==> src/rtl/cpu_pkg.sv <==
// Shared constants for the simple CPU: datapath width, ALU ops, opcodes and control states.
// The HALT state exists only when CU_HALT_EN is defined.
package cpu_pkg;

  localparam int WORD = 16;
  localparam int IR_W = 9;

  localparam logic [1:0] ALU_NOP = 2'b00;
  localparam logic [1:0] ALU_ADD = 2'b01;
  localparam logic [1:0] ALU_SUB = 2'b10;

  localparam logic [2:0] OP_MV   = 3'b000;
  localparam logic [2:0] OP_MVI  = 3'b001;
  localparam logic [2:0] OP_ADD  = 3'b010;
  localparam logic [2:0] OP_SUB  = 3'b011;
  localparam logic [2:0] OP_HALT = 3'b111;

`ifdef CU_HALT_EN
  typedef enum logic [2:0] {S_T0, S_T1, S_T2, S_T3, S_HALT} state_t;
`else
  typedef enum logic [2:0] {S_T0, S_T1, S_T2, S_T3} state_t;
`endif

  function automatic logic [1:0] alu_sel(input logic [2:0] op);
    return (op == OP_SUB) ? ALU_SUB : ALU_ADD;
  endfunction

endpackage

==> src/rtl/dec3to8.sv <==
// 3-bit index to one-hot 8-bit decoder with enable; all zeros when disabled.
module dec3to8 (
  input  logic [2:0] sel,
  input  logic       en,
  output logic [7:0] onehot
);

  always_comb begin
    onehot = '0;
    if (en) onehot[sel] = 1'b1;
  end

endmodule

==> src/rtl/control_unit.sv <==
// Multi-cycle control unit sequencing mv/mvi/add/sub through states T0..T3.
// Define CU_HALT_EN to make opcode 111 enter a HALT state held until reset.
import cpu_pkg::*;

module control_unit #(
  parameter int WORD = cpu_pkg::WORD
) (
  input  logic            clk,
  input  logic            rst,
  input  logic            run,
  input  logic [WORD-1:0] din,
  output logic            ir_in,
  output logic [7:0]      r_in,
  output logic [7:0]      r_out,
  output logic            a_in,
  output logic            g_in,
  output logic            g_out,
  output logic            din_out,
  output logic [1:0]      alu_op,
  output logic            done,
  output logic            halted
);

  state_t           state;
  state_t           next;
  logic [IR_W-1:0]  ir;
  logic [2:0]       opcode;
  logic [2:0]       rx;
  logic [2:0]       ry;

  logic [2:0]       in_sel;
  logic             in_en;
  logic [2:0]       out_sel;
  logic             out_en;
  logic             halt_flag;
  logic             din_unused;

  assign opcode = ir[8:6];
  assign rx     = ir[5:3];
  assign ry     = ir[2:0];

  // Only the top nine bits of din form the instruction; the rest is immediate data.
  assign din_unused = ^din[WORD-IR_W-1:0];

  always_ff @(posedge clk) begin
    if (rst) begin
      state <= S_T0;
      ir    <= '0;
    end else begin
      state <= next;
      if (state == S_T0 && run) ir <= din[WORD-1 -: IR_W];
    end
  end

  always_comb begin
    next      = state;
    ir_in     = 1'b0;
    in_sel    = 3'd0;
    in_en     = 1'b0;
    out_sel   = 3'd0;
    out_en    = 1'b0;
    a_in      = 1'b0;
    g_in      = 1'b0;
    g_out     = 1'b0;
    din_out   = 1'b0;
    alu_op    = ALU_NOP;
    done      = 1'b0;
    halt_flag = 1'b0;

    case (state)
      S_T0: begin
        ir_in = run;
        next  = run ? S_T1 : S_T0;
      end
      S_T1: begin
        next = S_T0;
        case (opcode)
          OP_MV: begin
            out_en  = 1'b1;
            out_sel = ry;
            in_en   = 1'b1;
            in_sel  = rx;
            done    = 1'b1;
          end
          OP_MVI: begin
            din_out = 1'b1;
            in_en   = 1'b1;
            in_sel  = rx;
            done    = 1'b1;
          end
          OP_ADD, OP_SUB: begin
            out_en  = 1'b1;
            out_sel = rx;
            a_in    = 1'b1;
            next    = S_T2;
          end
`ifdef CU_HALT_EN
          OP_HALT: next = S_HALT;
`endif
          default: done = 1'b1;
        endcase
      end
      S_T2: begin
        out_en  = 1'b1;
        out_sel = ry;
        g_in    = 1'b1;
        alu_op  = alu_sel(opcode);
        next    = S_T3;
      end
      S_T3: begin
        g_out  = 1'b1;
        in_en  = 1'b1;
        in_sel = rx;
        done   = 1'b1;
        next   = S_T0;
      end
`ifdef CU_HALT_EN
      S_HALT: begin
        halt_flag = 1'b1;
        next      = S_HALT;
      end
`endif
      default: next = S_T0;
    endcase

    // Reset silences every strobe in the same cycle, whatever state is still held.
    if (rst) begin
      ir_in     = 1'b0;
      in_en     = 1'b0;
      out_en    = 1'b0;
      a_in      = 1'b0;
      g_in      = 1'b0;
      g_out     = 1'b0;
      din_out   = 1'b0;
      alu_op    = ALU_NOP;
      done      = 1'b0;
      halt_flag = 1'b0;
    end
  end

  assign halted = halt_flag;

  dec3to8 u_dec_in (
    .sel    (in_sel),
    .en     (in_en),
    .onehot (r_in)
  );

  dec3to8 u_dec_out (
    .sel    (out_sel),
    .en     (out_en),
    .onehot (r_out)
  );

endmodule

==> config.mk <==
export PLATFORM = ihp-sg13g2
export DESIGN_NAME = control_unit
export DESIGN_NICKNAME = d
export VERILOG_FILES = /design/src/rtl/cpu_pkg.sv /design/src/rtl/dec3to8.sv /design/src/rtl/control_unit.sv
export SDC_FILE = /design/constraint.sdc
export NUM_CORES = 1
export LEC_CHECK = 0
export BUFFER_PORTS_ARGS = -buffer_cell sg13g2_buf_2
export CORE_AREA = 24 24 90 93
export DETAILED_ROUTE_END_ITERATION = 12
export DIE_AREA = 0 0 114 117
export PLACE_DENSITY_LB_ADDON = 0.05
export SLEW_MARGIN = 5
export SYNTH_ARGS = -nofsm -noshare
export SYNTH_HDL_FRONTEND = slang
export SYNTH_SLANG_ARGS = --single-unit
==> constraint.sdc <==
create_clock -name clk -period 2.6 [get_ports clk]
set_input_delay 0.78 -clock clk [delete_from_list [all_inputs] [get_ports clk]]
set_output_delay 0.78 -clock clk [all_outputs]
set_load 0.05 [all_outputs]
==> impl_metrics.xml, run 1 <==
<?xml version="1.0" encoding="UTF-8"?>
<metrics>
  <group name="die">
    <metric name="design.die.area" unit="sq um">13300</metric>
    <metric name="floorplan.tapcells" unit="">0</metric>
    <metric name="floorplan.die.width" unit="microns">114</metric>
    <metric name="core" unit="sq um">4230</metric>
    <metric name="die_h" unit="microns">117</metric>
    <metric name="num_rows" unit="">17</metric>
    <metric name="initial_utilization" unit="%">35.0</metric>
    <metric name="io_pins" unit="">44</metric>
  </group>
  <group name="placed_design">
    <metric name="gp_congestion" unit="">0.498</metric>
    <metric name="placed_cells" unit="">160</metric>
    <metric name="place_hpwl" unit="microns">3330</metric>
    <metric name="postPlaceCellArea" unit="sq um">1870</metric>
    <metric name="portBuffers" unit="">35</metric>
  </group>
  <group name="timing">
    <metric name="finalSetupViolCount" unit="">0</metric>
    <metric name="setup_repair_after_global_routing_missed_its_margin" unit="">no</metric>
    <metric name="maxClockFrequency" unit="MHz">437</metric>
    <metric name="timing_hold_violations_final" unit="">0</metric>
    <metric name="final_max_slew_viol_count" unit="">0</metric>
    <metric name="setup_tns" unit="ns">0</metric>
    <metric name="worst_slew_pin_slew" unit="ns">0.205</metric>
    <metric name="drv_fanout" unit="">0</metric>
    <metric name="period_needed" unit="ns">2.29</metric>
    <metric name="timing.clock.skew" unit="ns">0.00271</metric>
    <metric name="finalCritPeriodShare" unit="%">87.9</metric>
    <metric name="timing.slew.headroom" unit="%">91.8</metric>
  </group>
  <group name="critical_path">
    <metric name="r2r_start" unit="">state[1]</metric>
    <metric name="worst_setup_sp" unit="">rst</metric>
    <metric name="timing.critical_path.from_type" unit="">primary input</metric>
    <metric name="ff2ff_setup_slack" unit="ns">1.39</metric>
    <metric name="slowest_cell_on_the_critical_path" unit="">sg13g2_buf_2</metric>
    <metric name="worst-endpoint-arrival" unit="ns">1.51</metric>
    <metric name="worstSetupPathType" unit="">primary input to primary output</metric>
    <metric name="slowest_delay" unit="ns">0.14</metric>
    <metric name="setup.worst_path.end_class" unit="">primary output</metric>
    <metric name="cp_top_family" unit="">buffers and inverters</metric>
    <metric name="crit_cells" unit="">7</metric>
    <metric name="r2r_cells" unit="">7</metric>
    <metric name="critical_path.most_common_cell" unit="">sg13g2_buf_2</metric>
    <metric name="combined_buffer_and_inverter_count_along_the_critical_path" unit="">4</metric>
    <metric name="crit_required" unit="ns">1.82</metric>
    <metric name="cp_max_fo" unit="">7</metric>
    <metric name="critical_path.cell_chain" unit="">buf_2, buf_1, nor2_1, nand2_1, inv_1, and3_1, buf_2</metric>
  </group>
  <group name="grt">
    <metric name="maximum_number_of_pins_on_one_net_before_global_route_repair" unit="">9</metric>
    <metric name="grt_pass1_wl" unit="microns">6090</metric>
    <metric name="global_router_s_overall_resource_usage" unit="%">4.14</metric>
    <metric name="globalRouteOverflowTotal" unit="">0</metric>
    <metric name="number_of_antenna_violations_at_the_first_check_in_global_routing" unit="">0</metric>
    <metric name="via_count_of_the_first_global_routing_pass" unit="">945</metric>
  </group>
  <group name="drt">
    <metric name="avgRoutedWirePerCell" unit="microns">23.9</metric>
    <metric name="post-route-drc-count" unit="">0</metric>
    <metric name="first_pass_iters" unit="">4</metric>
    <metric name="postRouteWirelength" unit="microns">3920</metric>
    <metric name="detail-route-antenna-nets" unit="">0</metric>
    <metric name="drtIter0Drc" unit="">74</metric>
    <metric name="route.detailed.vias_per_inst" unit="">5.48</metric>
    <metric name="number_of_vias_in_the_routed_layout" unit="">899</metric>
  </group>
  <group name="clocking">
    <metric name="root_buffer" unit="">sg13g2_buf_2</metric>
    <metric name="ctsHtreeMaxLevel" unit="">1</metric>
    <metric name="clock_latency" unit="ns">0.17</metric>
    <metric name="cts_clk_pin_slew_worst_paths" unit="ns">0.07</metric>
    <metric name="cts.sinks" unit="">11</metric>
    <metric name="post_cts.repair.setup_buffers" unit="">0</metric>
    <metric name="tritoncts.num_buffers" unit="">3</metric>
    <metric name="cts_tree" unit="">done</metric>
    <metric name="clk_path_buf_depth" unit="">2</metric>
    <metric name="cts_hold_repair.buffers" unit="">0</metric>
    <metric name="cts.repair.resized" unit="">0</metric>
  </group>
  <group name="synthesis">
    <metric name="netlist_area" unit="sq um">1480</metric>
    <metric name="syn-mean-instance-area" unit="sq um">13.2</metric>
    <metric name="yosys_most_used_dff" unit="">sg13g2_dfrbpq_1</metric>
    <metric name="postSynthRegisterBits" unit="">11</metric>
    <metric name="synth_cell_type_count" unit="">27</metric>
    <metric name="synth-seq-area-share" unit="%">36.4</metric>
    <metric name="synthesis.instances" unit="">112</metric>
    <metric name="yosys_warnings" unit="">1</metric>
  </group>
  <group name="power">
    <metric name="vdd_drop_max" unit="mV">1.38</metric>
    <metric name="totalPowerFinal" unit="uW">363</metric>
    <metric name="leakage" unit="uW">0.148</metric>
    <metric name="power.density" unit="nW/um^2">191</metric>
  </group>
  <group name="cells_and_area">
    <metric name="flow.area_growth_from_synthesis" unit="%">28.3</metric>
    <metric name="postLayoutCellArea" unit="sq um">1900</metric>
    <metric name="final_cell_count_no_fill" unit="">164</metric>
    <metric name="numnets_final" unit="">184</metric>
    <metric name="ff_latch_area" unit="sq um">539</metric>
    <metric name="multiInputGateArea" unit="sq um">822</metric>
    <metric name="num_antenna_cells" unit="">0</metric>
    <metric name="proportion_of_layout_cells_with_a_drive_suffix_above_1" unit="%">25.6</metric>
    <metric name="fill_cells" unit="">289</metric>
    <metric name="postLayoutCoreUtil" unit="%">44.9</metric>
  </group>
  <group name="worst_hold_path">
    <metric name="worstHoldPathCells" unit="">2</metric>
    <metric name="worst_hold_startpoint" unit="">ir[3]</metric>
    <metric name="hold_path.class" unit="">register to register</metric>
  </group>
  <group name="run">
    <metric name="max_cap_viol_count" unit="">0</metric>
  </group>
  <group name="outcome">
    <metric name="run_status" unit="">completed</metric>
  </group>
</metrics>
-- cells by family (layout without fill, tap and decap cells) --
| family | count (synthesis) | count (layout) | share of synthesized area [%] |
|---|---|---|---|
| buffers and inverters | 12 | 54 | 6.99 |
| flip-flops | 11 | 11 | 36.4 |
| AND/OR/NAND/NOR | 58 | 58 | 36.0 |
| AO/OA/AOI/OAI | 29 | 29 | 19.6 |
| other | 2 | 12 | 0.982 |
-- cells in the mapped netlist, types with 2 or more instances --
master | n | area share [%]
sg13g2_a21o_1 | 3 | 2.6
sg13g2_a21oi_1 | 11 | 6.7
sg13g2_a21oi_2 | 2 | 2.0
sg13g2_and3_1 | 3 | 2.6
sg13g2_buf_1 | 4 | 2.0
sg13g2_dfrbpq_1 | 11 | 36
sg13g2_inv_1 | 5 | 1.8
sg13g2_nand2_1 | 12 | 5.9
sg13g2_nand2b_1 | 5 | 3.1
sg13g2_nand3_1 | 2 | 1.2
sg13g2_nand3b_1 | 2 | 1.7
sg13g2_nor2_1 | 8 | 3.9
sg13g2_nor2b_1 | 5 | 3.1
sg13g2_nor3_1 | 14 | 8.6
sg13g2_nor4_1 | 2 | 1.5
sg13g2_o21ai_1 | 12 | 7.4
-- worst min-delay path, stage by stage (launching register included) --
cell and delay, ns:
sg13g2_dfrbpq_1 0.21, sg13g2_o21ai_1 0.05, sg13g2_a21oi_1 0.06
-- stage by stage --
stage	hold slack (ns)	setup slack [ns]
floorplan	0.294	0.289
global placement	0.319	0.315
detailed placement	0.325	0.313
CTS	0.346	0.309
global route	0.366	0.265
finish	0.339	0.314
-- layout by cell type (no fill, tap or decap) --
cell type / count
sg13g2_and2_1: 1
sg13g2_nor2_2: 1
sg13g2_nor2b_1: 5
sg13g2_nor4_2: 1
sg13g2_or4_1: 1
sg13g2_a21oi_1: 11
sg13g2_a221oi_1: 1
sg13g2_nor2_1: 8
sg13g2_a21o_1: 3
sg13g2_or2_1: 1
sg13g2_nand2_1: 12
sg13g2_buf_1: 10
sg13g2_nor3_1: 14
sg13g2_buf_2: 38
sg13g2_o21ai_1: 12
sg13g2_a21oi_2: 2
sg13g2_nand3b_1: 2
sg13g2_nand2b_1: 5
sg13g2_nor4_1: 2
sg13g2_tielo: 1
sg13g2_nand3_1: 2
sg13g2_and3_1: 3
sg13g2_tiehi: 11
sg13g2_dfrbpq_1: 11
sg13g2_inv_1: 6
-- registers in the layout, indices dropped and copies added, names as in the netlist --
| name | cells |
|---|---|
| state | 2 |
| ir | 9 |
-- where the power goes --
part           switching [uW]  internal [uW]
Combinational            35.6           19.9
Clock                    39.1           24.4
Sequential               6.85            237
-- path summary, 6_finish.rpt --
| check | end |
|---|---|
| setup / recovery | alu_op[1] |
| hold / removal | ir[3] |
| setup reg to reg | ir[4] |
| hold reg to reg | ir[3] |
-- layer usage --
metal | track usage (%) | up-vias | wire, microns
Metal3 | 6.18 | 10 | 1590
Metal1 | - | 485 | -
Metal4 | 0 | 0 | 34
Metal2 | 10.8 | 404 | 2290
Metal5 | 0 | - | 0
-- cell type report --
cell class                 count  share of cell area [%]
sequential                    11                    28.4
inverter                       5                    1.43
tie                           12                    4.59
timing repair buffer          45                    20.6
multi-input combinational     87                    43.3
clock inverter                 1                   0.287
clock buffer                   3                    1.43
(Power assumes the default switching activity.)
==> run 2, diff against run 1 <==
--- a/config.mk
+++ b/config.mk
@@ -13,4 +13,5 @@
 export SLEW_MARGIN = 5
 export SYNTH_ARGS = -nofsm -noshare
 export SYNTH_HDL_FRONTEND = slang
+export SYNTH_HIERARCHICAL = 1
 export SYNTH_SLANG_ARGS = --single-unit
==> run 2 against run 1 <==
Against the previous run:
- sequential power is essentially flat
- register-to-register slack gained 0.29 ns
- non-clock buffer count shrank 4
- global-route usage shrank 0.40 points
- critical endpoint is now r_out[1]
- clock power shrank 4.1%
- power shrank 1.2%
- combinational power shrank 2%
- critical path depth shrank 2
==> impl_metrics.xml, run 2 <==
<?xml version="1.0" encoding="UTF-8"?>
<metrics>
  <group name="outcome">
    <metric name="run_status" unit="">completed</metric>
  </group>
  <group name="synthesis">
    <metric name="post_synth_mux_area_share" unit="%">0</metric>
    <metric name="syn-mean-instance-area" unit="sq um">12.8</metric>
    <metric name="synthesis.instances" unit="">115</metric>
    <metric name="synth_cell_type_count" unit="">24</metric>
    <metric name="yosys_most_used_dff" unit="">sg13g2_dfrbpq_1</metric>
    <metric name="parity_gate_share_of_the_synthesized_area_counting_xor_and_xnor_cells" unit="%">0</metric>
    <metric name="yosys.area.top_type" unit="">sg13g2_dfrbpq_1</metric>
    <metric name="netlist_area" unit="sq um">1470</metric>
    <metric name="synth_compound_gate_area_share" unit="%">16.4</metric>
    <metric name="synth-seq-area-share" unit="%">36.6</metric>
    <metric name="synth.area.top_cells" unit="">sg13g2_dfrbpq_1 (37%), sg13g2_a21oi_1 (8.0%), sg13g2_nor2_1 (7.9%)</metric>
    <metric name="synth.cells.most_frequent" unit="">sg13g2_nor2_1 (16), sg13g2_a21oi_1 (13), sg13g2_nand3_1 (12), sg13g2_o21ai_1 (12), sg13g2_dfrbpq_1 (11)</metric>
    <metric name="postSynthRegisterBits" unit="">11</metric>
    <metric name="simple_gate_share_of_the_synthesized_area" unit="%">40.4</metric>
    <metric name="yosys_warnings" unit="">5</metric>
    <metric name="synth_comb_area_leader" unit="">simple AND/OR/NAND/NOR gates</metric>
    <metric name="synth_top_area_share" unit="%">36.6</metric>
    <metric name="synth_most_common_cell" unit="">sg13g2_nor2_1</metric>
  </group>
  <group name="critical_path">
    <metric name="r2r_cells" unit="">4</metric>
    <metric name="combined_buffer_and_inverter_count_along_the_critical_path" unit="">2</metric>
    <metric name="slowest_cell_on_the_critical_path" unit="">sg13g2_buf_2</metric>
    <metric name="slowest_delay" unit="ns">0.18</metric>
    <metric name="worst_setup_sp" unit="">rst</metric>
    <metric name="cp_top_family" unit="">buffers and inverters</metric>
    <metric name="ff2ff_setup_slack" unit="ns">1.68</metric>
    <metric name="critical_path.most_common_cell" unit="">sg13g2_buf_2</metric>
    <metric name="worstSetupPathType" unit="">primary input to primary output</metric>
    <metric name="critical_path.cell_chain" unit="">buf_2, a21oi_1, nand2_2, nor3_1, buf_2</metric>
    <metric name="setup.worst_path.end_class" unit="">primary output</metric>
    <metric name="worst-endpoint-arrival" unit="ns">1.38</metric>
    <metric name="regToRegEndpoint" unit="">ir[1]</metric>
    <metric name="crit_required" unit="ns">1.82</metric>
    <metric name="timing.critical_path.from_type" unit="">primary input</metric>
    <metric name="crit_end" unit="">r_out[1]</metric>
    <metric name="crit_cells" unit="">5</metric>
    <metric name="cp_max_fo" unit="">5</metric>
    <metric name="r2r_start" unit="">state[1]</metric>
  </group>
  <group name="clocking">
    <metric name="cts_hold_repair.buffers" unit="">0</metric>
    <metric name="cts.repair.resized" unit="">0</metric>
    <metric name="cts_clk_pin_slew_worst_paths" unit="ns">0.06</metric>
    <metric name="ctsHtreeMaxLevel" unit="">1</metric>
    <metric name="clock_latency" unit="ns">0.17</metric>
    <metric name="clk_path_buf_depth" unit="">2</metric>
    <metric name="root_buffer" unit="">sg13g2_buf_2</metric>
    <metric name="cts_tree" unit="">done</metric>
    <metric name="post_cts.repair.setup_buffers" unit="">0</metric>
    <metric name="tritoncts.num_buffers" unit="">3</metric>
    <metric name="cts.sinks" unit="">11</metric>
  </group>
  <group name="run">
    <metric name="max_cap_viol_count" unit="">0</metric>
  </group>
  <group name="die">
    <metric name="design.die.area" unit="sq um">13300</metric>
    <metric name="initial_utilization" unit="%">34.9</metric>
    <metric name="io_pins" unit="">44</metric>
    <metric name="die_h" unit="microns">117</metric>
    <metric name="floorplan.die.width" unit="microns">114</metric>
    <metric name="floorplan.tapcells" unit="">0</metric>
    <metric name="core" unit="sq um">4230</metric>
    <metric name="num_rows" unit="">17</metric>
  </group>
  <group name="cells_and_area">
    <metric name="layout.cells.most_common" unit="">sg13g2_buf_2</metric>
    <metric name="proportion_of_layout_cells_with_a_drive_suffix_above_1" unit="%">29.5</metric>
    <metric name="most-common-layout-cells" unit="">sg13g2_buf_2 (38), sg13g2_nor2_1 (16), sg13g2_a21oi_1 (13)</metric>
    <metric name="numnets_final" unit="">186</metric>
    <metric name="num_antenna_cells" unit="">0</metric>
    <metric name="fill_cells" unit="">282</metric>
    <metric name="flow.area_growth_from_synthesis" unit="%">28.6</metric>
    <metric name="reg_top3" unit="">ir x9, state x2</metric>
    <metric name="final_cell_count_no_fill" unit="">166</metric>
    <metric name="largest_register_ffs" unit="">9</metric>
    <metric name="registers.top_by_ff_count" unit="">ir</metric>
  </group>
  <group name="timing">
    <metric name="timing_hold_violations_final" unit="">0</metric>
    <metric name="timing.clock.skew" unit="ns">0.00437</metric>
    <metric name="setup_repair_after_global_routing_missed_its_margin" unit="">no</metric>
    <metric name="finalSetupViolCount" unit="">0</metric>
    <metric name="period_needed" unit="ns">2.16</metric>
    <metric name="drv_fanout" unit="">0</metric>
    <metric name="timing.hold.ws" unit="ns">0.318</metric>
    <metric name="setup_tns" unit="ns">0</metric>
    <metric name="finalCritPeriodShare" unit="%">83.2</metric>
    <metric name="worst_slew_pin_slew" unit="ns">0.242</metric>
    <metric name="final_max_slew_viol_count" unit="">0</metric>
    <metric name="timing.slew.headroom" unit="%">90.4</metric>
    <metric name="maxClockFrequency" unit="MHz">462</metric>
  </group>
  <group name="placed_design">
    <metric name="place_hpwl" unit="microns">3010</metric>
    <metric name="placed_cells" unit="">162</metric>
    <metric name="gp_congestion" unit="">0.522</metric>
    <metric name="portBuffers" unit="">35</metric>
  </group>
  <group name="grt">
    <metric name="maximum_number_of_pins_on_one_net_before_global_route_repair" unit="">9</metric>
    <metric name="global_router_s_overall_resource_usage" unit="%">3.74</metric>
    <metric name="globalRouteOverflowTotal" unit="">0</metric>
    <metric name="grt_pass1_wl" unit="microns">5550</metric>
    <metric name="via_count_of_the_first_global_routing_pass" unit="">919</metric>
    <metric name="number_of_antenna_violations_at_the_first_check_in_global_routing" unit="">0</metric>
  </group>
  <group name="drt">
    <metric name="number_of_vias_in_the_routed_layout" unit="">864</metric>
    <metric name="drtIter0Drc" unit="">59</metric>
    <metric name="avgRoutedWirePerCell" unit="microns">21.5</metric>
    <metric name="post-route-drc-count" unit="">0</metric>
    <metric name="dr_wl_metal4" unit="microns">49</metric>
    <metric name="metal2_length" unit="microns">1750</metric>
    <metric name="detail-route-antenna-nets" unit="">0</metric>
    <metric name="metal3WireLength" unit="microns">1770</metric>
    <metric name="postRouteWirelength" unit="microns">3570</metric>
    <metric name="route.detailed.vias_per_inst" unit="">5.20</metric>
    <metric name="first_pass_iters" unit="">4</metric>
  </group>
  <group name="power">
    <metric name="totalPowerFinal" unit="uW">359</metric>
    <metric name="power.density" unit="nW/um^2">189</metric>
    <metric name="vdd_drop_max" unit="mV">1.04</metric>
    <metric name="leakage" unit="uW">0.149</metric>
  </group>
  <group name="worst_hold_path">
    <metric name="hold_path.class" unit="">register to register</metric>
  </group>
</metrics>
==> run 2: layout make-up <==
| cell class | instances | area, sq um | area share, % |
|---|---|---|---|
| Sequential cell | 11 | 539 | 28.4 |
| Timing Repair Buffer | 41 | 361 | 19.1 |
| Clock buffer | 3 | 27.2 | 1.44 |
| Clock inverter | 1 | 5.44 | 0.287 |
| Multi-Input combinational cell | 91 | 836 | 44.2 |
| Inverter | 7 | 38.1 | 2.01 |
| Tie cell | 12 | 87.1 | 4.60 |
==> run 2: cells by family (layout without fill, tap and decap cells) <==
kind of cell,after synthesis,in the layout
other,2,12
buffers and inverters,11,52
AOI/OAI and AO/OA,26,26
DFF,11,11
and+or+nand+nor,65,65
==> run 2: worst min-delay path, cell delays in order, from the launching register on <==
cell and delay (ns):
sg13g2_dfrbpq_1 0.19, sg13g2_o21ai_1 0.04, sg13g2_a21oi_1 0.05
==> run 2: worst min path at each step <==
stage	endpoint	slack (ns)	start	cells past startpoint
2_1_floorplan	ir[0]	0.29	ir[0]	2
3_3_place_gp	ir[0]	0.30	ir[0]	2
3_5_place_dp	ir[0]	0.30	ir[0]	2
4_1_cts	ir[0]	0.32	ir[0]	2
5_1_grt	ir[2]	0.36	ir[2]	2
6_report	ir[0]	0.32	ir[0]	2
==> run 2: where the power goes <==
part	total, uW	internal, uW	switching, uW
clock network	60.9	24.3	36.5
logic	54.4	19.8	34.6
registers	244	238	5.42
==> run 2: through the flow <==
step | setup WS, ns | area [sq um] | util, %
2_1_floorplan | 0.201 | 1550 | -
4_1_cts | 0.437 | 1890 | 44.8
5_1_grt | 0.299 | 1890 | 44.8
3_5_place_dp | 0.442 | 1860 | 44.1
6_report | 0.437 | 1890 | 44.8
3_3_place_gp | 0.461 | 1860 | 44.1
==> run 2: per-layer routing <==
layer,up-vias,global-route usage [%],share of wire (%)
Metal1,481,-,-
Metal2,374,9.13,49
Metal3,9,6.10,50
Metal4,0,0,1.4
Metal5,-,0,0
